**src/rtl/decoder_select_sequencer.sv**
```systemverilog
// rtl/decoder_select_sequencer.sv - 3-bit select code sequencer for the LED decoder stage
// Optional button debounce filter is built when SEQ_DEBOUNCE_EN is defined.
module decoder_select_sequencer #(
  parameter int DEBOUNCE_CYCLES = 4,
  parameter int SCAN_DIV        = 8
) (
  input  logic       clk,
  input  logic       rst_n,
  input  logic       btn_step,
  input  logic       mode_auto,
  input  logic       dir,
  input  logic       load,
  input  logic [2:0] load_val,
  output logic [2:0] sel,
  output logic       sel_valid,
  output logic       wrap
);

  if (DEBOUNCE_CYCLES < 1 || DEBOUNCE_CYCLES > 255 || SCAN_DIV < 2 || SCAN_DIV > 65535) begin : g_bad_param
    $error("decoder_select_sequencer: parameter out of range");
  end

  typedef enum logic [1:0] {S_INIT, S_MANUAL, S_AUTO} state_t;

  state_t      state;
  logic        sync1;
  logic        sync2;
  logic        db_state;
  logic        db_prev;
  logic [15:0] presc;
  logic        step;
  logic        tick;
  logic        advance;
  logic [2:0]  sel_next;
  logic        wrap_next;

  always_ff @(posedge clk or negedge rst_n) begin
    if (!rst_n) begin
      sync1   <= 1'b0;
      sync2   <= 1'b0;
      db_prev <= 1'b0;
    end else begin
      sync1   <= btn_step;
      sync2   <= sync1;
      db_prev <= db_state;
    end
  end

`ifdef SEQ_DEBOUNCE_EN
  logic [7:0] db_cnt;

  // The level must disagree for DEBOUNCE_CYCLES consecutive samples before it is accepted.
  always_ff @(posedge clk or negedge rst_n) begin
    if (!rst_n) begin
      db_state <= 1'b0;
      db_cnt   <= '0;
    end else if (sync2 == db_state) begin
      db_cnt <= '0;
    end else if (db_cnt == 8'(DEBOUNCE_CYCLES - 1)) begin
      db_state <= sync2;
      db_cnt   <= '0;
    end else begin
      db_cnt <= db_cnt + 8'd1;
    end
  end
`else
  assign db_state = sync2;
`endif

  assign step      = db_state & ~db_prev;
  assign tick      = (state == S_AUTO) && (presc == 16'(SCAN_DIV - 1));
  assign sel_next  = dir ? (sel - 3'd1) : (sel + 3'd1);
  assign wrap_next = dir ? (sel == 3'd0) : (sel == 3'd7);

  // The debouncer keeps running in auto mode; only the advance source is switched.
  always_comb begin
    advance = 1'b0;
    if (state == S_MANUAL) begin
      advance = step;
    end else if (state == S_AUTO) begin
      advance = tick;
    end
  end

  always_ff @(posedge clk or negedge rst_n) begin
    if (!rst_n) begin
      state     <= S_INIT;
      sel       <= 3'd0;
      sel_valid <= 1'b0;
      wrap      <= 1'b0;
      presc     <= '0;
    end else begin
      wrap  <= 1'b0;
      state <= mode_auto ? S_AUTO : S_MANUAL;
      if (state == S_INIT) begin
        sel_valid <= 1'b1;
        presc     <= '0;
      end else begin
        if (load) begin
          sel <= load_val;
        end else if (advance) begin
          sel  <= sel_next;
          wrap <= wrap_next;
        end
        // Prescaler only runs while staying in auto; any mode change or load restarts it.
        if (load || !mode_auto || state != S_AUTO || tick) begin
          presc <= '0;
        end else begin
          presc <= presc + 16'd1;
        end
      end
    end
  end

endmodule

```
**config.mk**
```make
export PLATFORM = asap7
export DESIGN_NAME = decoder_select_sequencer
export DESIGN_NICKNAME = d
export VERILOG_FILES = /design/src/rtl/decoder_select_sequencer.sv
export SDC_FILE = /design/constraint.sdc
export NUM_CORES = 1
export LEC_CHECK = 0
export BUFFER_PORTS_ARGS = -buffer_cell BUFx3_ASAP7_75t_R
export CAP_MARGIN = 10
export CORE_ASPECT_RATIO = 0.7
export CORE_MARGIN = 3
export CORE_UTILIZATION = 40
export CORNER = BC
export CTS_BUF_LIST = BUFx4_ASAP7_75t_R BUFx8_ASAP7_75t_R BUFx16f_ASAP7_75t_R
export CTS_CLUSTER_DIAMETER = 25
export DETAILED_ROUTE_END_ITERATION = 16
export PLACE_DENSITY_LB_ADDON = 0.15
export SLEW_MARGIN = 30
export SYNTH_ARGS = -nofsm -noshare
export SYNTH_HDL_FRONTEND = slang
export SYNTH_SLANG_ARGS = --single-unit
```
**constraint.sdc**
```tcl
# times in ps, capacitances in fF
create_clock -name clk -period 240 [get_ports clk]
set_clock_uncertainty 20 [all_clocks]
set_input_delay 36 -clock clk [delete_from_list [all_inputs] [get_ports clk]]
set_output_delay 36 -clock clk [all_outputs]
set_load 2 [all_outputs]
```
After elaboration in Yosys (flattened, before gate mapping)

Cells that the tools add are included.

Output and inout port bits: 5
Register bits after elaboration: 26

Bitwise logic cells: 3
Add/subtract/negate cells: 3
Reduce and logical (&&, ||, !) cells: 9
Muxes and demuxes: 12
Equality and inequality tests: 5

Operators with widths:

| kind                  | number |
|---|---|
| $mux 16               | 2 |
| $add 16x1->16 const B | 1 |
| $eq 16x3->1 const B   | 1 |
| $mux 3                | 3 |
| $mux 1                | 6 |
| $add 3x1->3 const B   | 1 |
| $eq 3x3->1 const B    | 1 |
| $logic_not 3->1       | 1 |
| $logic_or 1x1->1      | 3 |
| $sub 3x1->3 const B   | 1 |
| $eq 2x1->1 const B    | 1 |
| $eq 2x2->1 const B    | 1 |
| $logic_not 2->1       | 1 |
| $mux 2                | 1 |
| $ne 2x2->1 const B    | 1 |
| $not 1->1             | 2 |
| $reduce_and 2->1      | 1 |
| $reduce_bool 2->1     | 1 |
| $and 1x1->1           | 1 |
| $logic_and 1x1->1     | 1 |
| $logic_not 1->1       | 1 |

Logic depth before layout (Yosys ltp)

Gate-level depths: netlist of run 1.

Word-level depth: 7
Gate-level depth with buffers: 7

Worst setup path after synthesis of run 1

Ideal clock, no wire load.

Path kind: reg-to-reg
Start point: reg presc[0]
End point: reg presc[15]
Period minus slack after synthesis: 251.6 ps
Arrival time: 217.1 ps
Path slack: -11.6 ps
Required time: 205.4 ps
Stages on the path, launching flop included: 7
Cell sequence: DFFASRHQNx1 -> BUFx6f -> OR5x2 -> OR4x2 -> OR5x1 -> XOR2x2 -> AND2x4

Word-level cells in the longest chain between the ends: 5

RTL lines:

| what                                                  | RTL line | RTL |
|---|---|---|
| from (decl)                                           | 30       | `logic [15:0] presc;` |
| from (signal assigned)                                | 109      | `presc <= presc + 16'd1;` |
| branches (longest 3 deep; another with $add 16x1->16) | -        |  |
| $mux 16 (*)                                           | 106      | `if (load \|\| !mode_auto \|\| state != S_AUTO \|\| tick) begin` |
| $mux 16 (*)                                           | 95       | `if (state == S_INIT) begin` |

Every way passes the cells marked *.
A chain may end at the register's enable or synchronous reset.

Worst setup path in the final report of run 1

Start point: reg presc[1]
End point: reg presc[15]

Same word-level chain as after synthesis.

==> summary.txt, run 1 <==
Die
  – Initial core utilization: 42.8%
  – Chip height: 11.7 µm
  – Row count: 20
  – IO Count: 14
  – Core Box Area: 44.0 µm²
  – Die Span X: roughly 14 µm
  – Die area: 167 µm²

Placement
  – Placed Area: 23.0 µm²
  – IO Port Bufs: 13
  – Dpl ws: roughly 14 ps
  – Routability Congestion: 0.522
  – Placed cells: 205
  – Detailed Place HPWL: 272 µm

Power and ir drop
  – Total design power: 254 µW
  – Leak: 0.0125 µW
  – Peak supply drop: 4200 µV
  – Cell Pwr Density: 10500 nW/µm²

Timing
  – Final Max Tran Viols: 0
  – Fin crit share: 95.5%
  – Worst slew margin: 72.7%
  – Setup ws final: about 11 ps
  – Minimum clock period: about 230 ps
  – Unrepaired setup endpoints after global routing: false
  – Max Freq: 4360 MHz
  – Hold_ws: -0.787 ps
  – Endpoints failing hold: 1
  – Endpoints failing setup: 0
  – Transition time at the pin with the least slew margin: 87.4 ps

Worst hold path
  – Hold Path End: sel[0]
  – Hold WC Path Type: primary input to flip-flop
  – Hold Crit Start: load
  – Hold depth: 3

Layout
  – Layout area overhead: 28.0%
  – Antenna Cells: 0
  – Share of layout cells above drive strength 1: 35.0%
  – Most frequent cells in the layout: DFFASRHQNx1, TIEHIx1, BUFx3
  – Final instance area: ~24 µm²
  – Non-Filler Instances: between 200 and 250
  – Fin nets: 191

Critical path
  – Setup slack, reg-to-reg: 11 ps
  – Crit path required time: approximately 250 ps
  – WP data arrival: approximately 240 ps
  – Critical Path Source Type: flip-flop
  – Setup CP Type: flip-flop to flip-flop
  – R2r startpoint: presc[1]
  – FF-to-FF End: presc[15]
  – Crit path max fanout: 6
  – Crit. End Element: flip-flop
  – FF-to-FF path depth: 5

Global route
  – Gr usage total: 2.56%
  – Vias in the first global route: 1137
  – Total congestion overflow: 0
  – Largest net degree at the start of global routing: 27
  – First-pass GRT wire length: 552 µm

Clock network
  – Post-CTS setup buffer count: 0
  – Clock buffer depth: 2
  – PostCTS Resize Cnt: 0
  – CTS tree: done
  – Clock-pin slew on the worst setup and hold paths: 21 ps
  – Root Driver: BUFx4
  – H-tree Lvls: 1
  – CTS Buf Count: 3
  – Clock Latency Late Sink: 41 ps
  – Clock sinks: 26

Routing
  – 1st-iter DRT viols: 47
  – Vias per Instance: about 6
  – WL final: between 300 and 400 µm
  – Final ANT Viol Nets: 0
  – Detailed-route via count: ~1300
  – Drt wl/cell: 1.55 µm
  – DRT Pass-1 Iters: 2
  – Detailed-route DRC error count: 0

Synth
  – Synth Cell Area: between 15 and 20 µm²
  – Syn_area_per_cell: 0.159 µm²
  – Register area share after synthesis: roughly 52%
  – Leading register cell type out of synthesis: DFFASRHQNx1
  – Netlist cell types: 32
  – Yosys reg bits: 26
  – Yosys warns: 1
  – Post-Synthesis Cells: 119
  – Post-synth ARST share: 100%

Job
  – Max cap viols: 0

Run status
  – Failing checks: negative hold slack
  – Run status: finished with violations
[sequential cells by signal, summed over array words and instances, names as in the netlist]
signal	flops
wrap	1
db_prev	1
sync1	1
state	2
presc	16
sel	3
sel_valid	1
db_state	1
[cells by family after synthesis]
family / count (synthesis) / share of synthesized area, %
AOI/OAI and AO/OA: 11 / 6.72
xor gates and xnor gates: 6 / 5.10
adders and majority gates: 1 / 1.08
buffers and inverters: 15 / 4.17
DFF: 26 / 52.2
other: 1 / 0.232
and+or+nand+nor: 59 / 30.4
[cell type report]
type / instances / area (µm²)
Clock inverter: 1 / 0.0729
Fill cell: 231 / 19.9
Multi-Input combinational cell: 77 / 8.18
Tie cell: 26 / 1.14
Tap cell: 40 / 1.17
Timing Repair Buffer: 34 / 2.87
Clock buffer: 3 / 0.306
Inverter: 13 / 0.569
Sequential cell: 26 / 9.86
[where the power goes]
group / switching [µW] / internal, µW
sequential: 6.99 / 109
clock: 50.5 / 32.6
combinational: 27.8 / 27.2
[metal layers]
layer	track usage (%)	up-vias	wire length (µm)
M5	0.998	0	21
M3	4.07	46	143
M6	0	0	0
M1	-	499	-
M2	6.11	736	148
M7	0	-	0
M4	1.48	11	27
[through the flow]
stage	setup TNS [ps]	utilization, %
floorplan	-5.54	-
global placement	0	52.2
detailed placement	0	52.2
CTS	0	54.9
global route	0	54.9
finish	0	54.9
[worst max-delay path by stage]
stage                   from         to  slack [ps]
finish              presc[1]  presc[15]          11
global route        presc[1]  presc[15]           7
CTS                 presc[4]  presc[15]          11
detailed placement  presc[4]  presc[15]          14
global placement    presc[4]  presc[15]          15
floorplan           presc[1]  presc[15]          -6
[cell usage after synthesis (2+ instances only)]
cell type	number	share of area, %
AND4x1	5	2.7
AO21x1	2	0.93
OR4x2	2	1.2
DFFASRHQNx1	26	52
AND5x1	2	1.2
OR2x2	4	1.9
INVx1	13	3.0
OR3x4	3	2.1
XNOR2x2	3	2.6
NOR2x1	3	1.4
AND2x2	5	2.3
NAND2x1	13	6.0
OAI21x1	4	2.5
OR3x1	2	0.93
AND3x1	13	6.0
XOR2x2	3	2.6
[critical path, cell delays in order (launching register included)]
cell	delay, ps
DFFASRHQNx1	44
OR5x2	41
OR4x2	39
OR5x1	33
XOR2x2	26
AND2x4	13
[repair_timing]
action,in CTS,in global routing
endpoints found under the setup margin,0,0
hold buffers,11,0
hold endpoints to repair,31,0
Note: power is estimated with default switching activity, not from simulation.
==> inputs of run 2 (changes only) <==
--- a/config.mk
+++ b/config.mk
@@ -14,7 +14,7 @@
 export CTS_BUF_LIST = BUFx4_ASAP7_75t_R BUFx8_ASAP7_75t_R BUFx16f_ASAP7_75t_R
 export CTS_CLUSTER_DIAMETER = 25
 export DETAILED_ROUTE_END_ITERATION = 16
-export PLACE_DENSITY_LB_ADDON = 0.15
+export PLACE_DENSITY_LB_ADDON = 0.3
 export SLEW_MARGIN = 30
 export SYNTH_ARGS = -nofsm -noshare
 export SYNTH_HDL_FRONTEND = slang
==> summary.txt, run 2 (synthesized netlist as in run 1, its figures left out) <==
Placement
  – IO Port Bufs: 13 (unchanged)
  – Routability Congestion: 0.536 (+2.6%)
  – Placed cells: 205 (unchanged)
  – Placed Area: 22.9 µm² (-0.25%)
  – Detailed Place HPWL: 282 µm (+3.9%)
  – Dpl ws: 13.4 ps (-0.597 ps)

Routing
  – Drt wl/cell: 1.63 µm (+5.3%)
  – Detailed-route via count: 1307 (+1.2%)
  – WL final: 359 µm (+5.3%)
  – 1st-iter DRT viols: 34 (-28%)
  – Detailed-route DRC error count: 0 (unchanged)
  – Vias per Instance: 5.94 (+1.2%)
  – Final ANT Viol Nets: 0 (unchanged)
  – DRT Pass-1 Iters: 3 (+1)

Timing
  – Setup TNS: 0 ps (unchanged)
  – Minimum clock period: 229 ps (+0.339 ps)
  – Max Freq: 4360 MHz (-0.15%)
  – Endpoints failing hold: 0 (-1)
  – Setup ws final: 10.5 ps (-0.339 ps)
  – Worst slew margin: 71.7% (-1.0 points)
  – Unrepaired setup endpoints after global routing: false
  – Endpoints failing setup: 0 (unchanged)
  – Final Max Tran Viols: 0 (unchanged)
  – Fin crit share: 95.6% (+0.14 points)
  – Transition time at the pin with the least slew margin: 90.6 ps (+3.22 ps)

Critical path
  – Crit path required time: 249 ps (about the same)
  – R2r startpoint: presc[1]
  – Setup slack, reg-to-reg: 11 ps (about the same)
  – Critical Path Source Type: flip-flop
  – Crit path max fanout: 6 (unchanged)
  – WP data arrival: 239 ps (about the same)
  – FF-to-FF path depth: 5 (unchanged)
  – FF-to-FF End: presc[15]
  – Crit. End Element: flip-flop
  – Setup CP Type: flip-flop to flip-flop

Clock network
  – Clock-pin slew on the worst setup and hold paths: 22 ps (about the same)
  – Clock sinks: 26 (unchanged)
  – Post-CTS setup buffer count: 0 (unchanged)
  – Clock Latency Late Sink: 42 ps (about the same)
  – CTS tree: done
  – Clock buffer depth: 2 (unchanged)
  – CTS Buf Count: 3 (unchanged)
  – PostCTS Resize Cnt: 0 (unchanged)
  – H-tree Lvls: 1 (unchanged)
  – Root Driver: BUFx4

Layout
  – Most frequent cells in the layout: DFFASRHQNx1, TIEHIx1, BUFx3
  – Top reg by flops: presc
  – Fin nets: 191 (unchanged)
  – Fill cells: 252 (+9.1%)
  – Antenna Cells: 0 (unchanged)
  – Share of layout cells above drive strength 1: 35.0% (unchanged)
  – Largest registers: presc: 16 flops, sel: 3 flops, state: 2 flops
  – Final instance area: 24.1 µm² (-0.24%)
  – Layout area overhead: 27.7%
  – Max FFs per register: 16 (unchanged)
  – Post-layout util: 54.7% (-0.13 points)
  – Non-Filler Instances: 220 (unchanged)

Die
  – Die Span X: 14.2 µm (unchanged)
  – Core Box Area: 44.0 µm² (unchanged)
  – Initial core utilization: 42.8% (unchanged)
  – IO Count: 14 (unchanged)
  – Row count: 20 (unchanged)
  – Chip height: 11.7 µm (unchanged)
  – Die area: 167 µm² (unchanged)

Worst hold path
  – Hold depth: 3 (unchanged)
  – Hold Crit Start: load
  – Hold Path End: sel[0]
  – Hold WC Path Type: primary input to flip-flop

Power and ir drop
  – Leak: 0.0124 µW (-0.74%)
  – Cell Pwr Density: 10600 nW/µm² (+0.71%)
  – Peak supply drop: 3390 µV (-19%)

Global route
  – Total congestion overflow: 0 (unchanged)
  – Vias in the first global route: 1266 (+11%)
  – First-pass GRT wire length: 589 µm (+6.7%)
  – Largest net degree at the start of global routing: 27 (unchanged)
  – Gr usage total: 2.73% (+0.17 points)

Run status
  – Run status: completed

Job
  – Max cap viols: 0 (unchanged)
[run 2: routing by layer]
| metal | up-vias | global-route usage (%) | routed length, µm |
|---|---|---|---|
| M2 | 729 | 5.86 | 139 |
| M6 | 0 | 0 | 0 |
| M7 | - | 0 | 0 |
| M3 | 64 | 5.18 | 170 |
| M5 | 0 | 0.901 | 16 |
| M4 | 15 | 1.36 | 32 |
| M1 | 499 | - | - |
[run 2: where the power goes]
part           switching [µW]  internal [µW]
logic                    27.9           27.1
clock network            51.9           32.6
registers                6.86            109
[run 2: worst max path at each step]
| stage | start | endpoint | slack (ps) | depth (start not counted) |
|---|---|---|---|---|
| after detailed placement | presc[4] | presc[15] | 13 | 5 |
| after global routing | presc[1] | presc[15] | 7 | 5 |
| after CTS | presc[4] | presc[15] | 9 | 5 |
| after floorplan | presc[1] | presc[15] | -6 | 5 |
| final | presc[1] | presc[15] | 11 | 5 |
| after global placement | presc[4] | presc[15] | 15 | 5 |
[run 2: timing repair]
| action | in CTS | in global routing |
|---|---|---|
| endpoints found under the setup margin | 0 | 0 |
| hold buffers | 11 | 0 |
| hold endpoints to repair | 31 | 0 |
[run 2: layout make-up]
cell class	count	area, µm²	area share [%]
Clock buffer	3	0.306	1.27
Clock inverter	1	0.0729	0.302
Inverter	13	0.569	2.36
Multi-Input combinational cell	77	8.18	33.9
Sequential cell	26	9.86	40.9
Tap cell	40	1.17	4.84
Tie cell	26	1.14	4.72
Timing Repair Buffer	34	2.81	11.7
[run 2: per-stage QoR]
stage / total power [µW] / hold slack [ps]
floorplan: 154 / -0.903
global placement: 169 / 12.3
detailed placement: 171 / 13.5
CTS: 256 / 0.758
global route: 264 / 1.54
finish: 256 / 1.01
[run 2: critical path: stages, from the launching register on]
cell and delay [ps]:
DFFASRHQNx1 44, OR5x2 41, OR4x2 39, OR5x1 33, XOR2x2 26, AND2x4 13
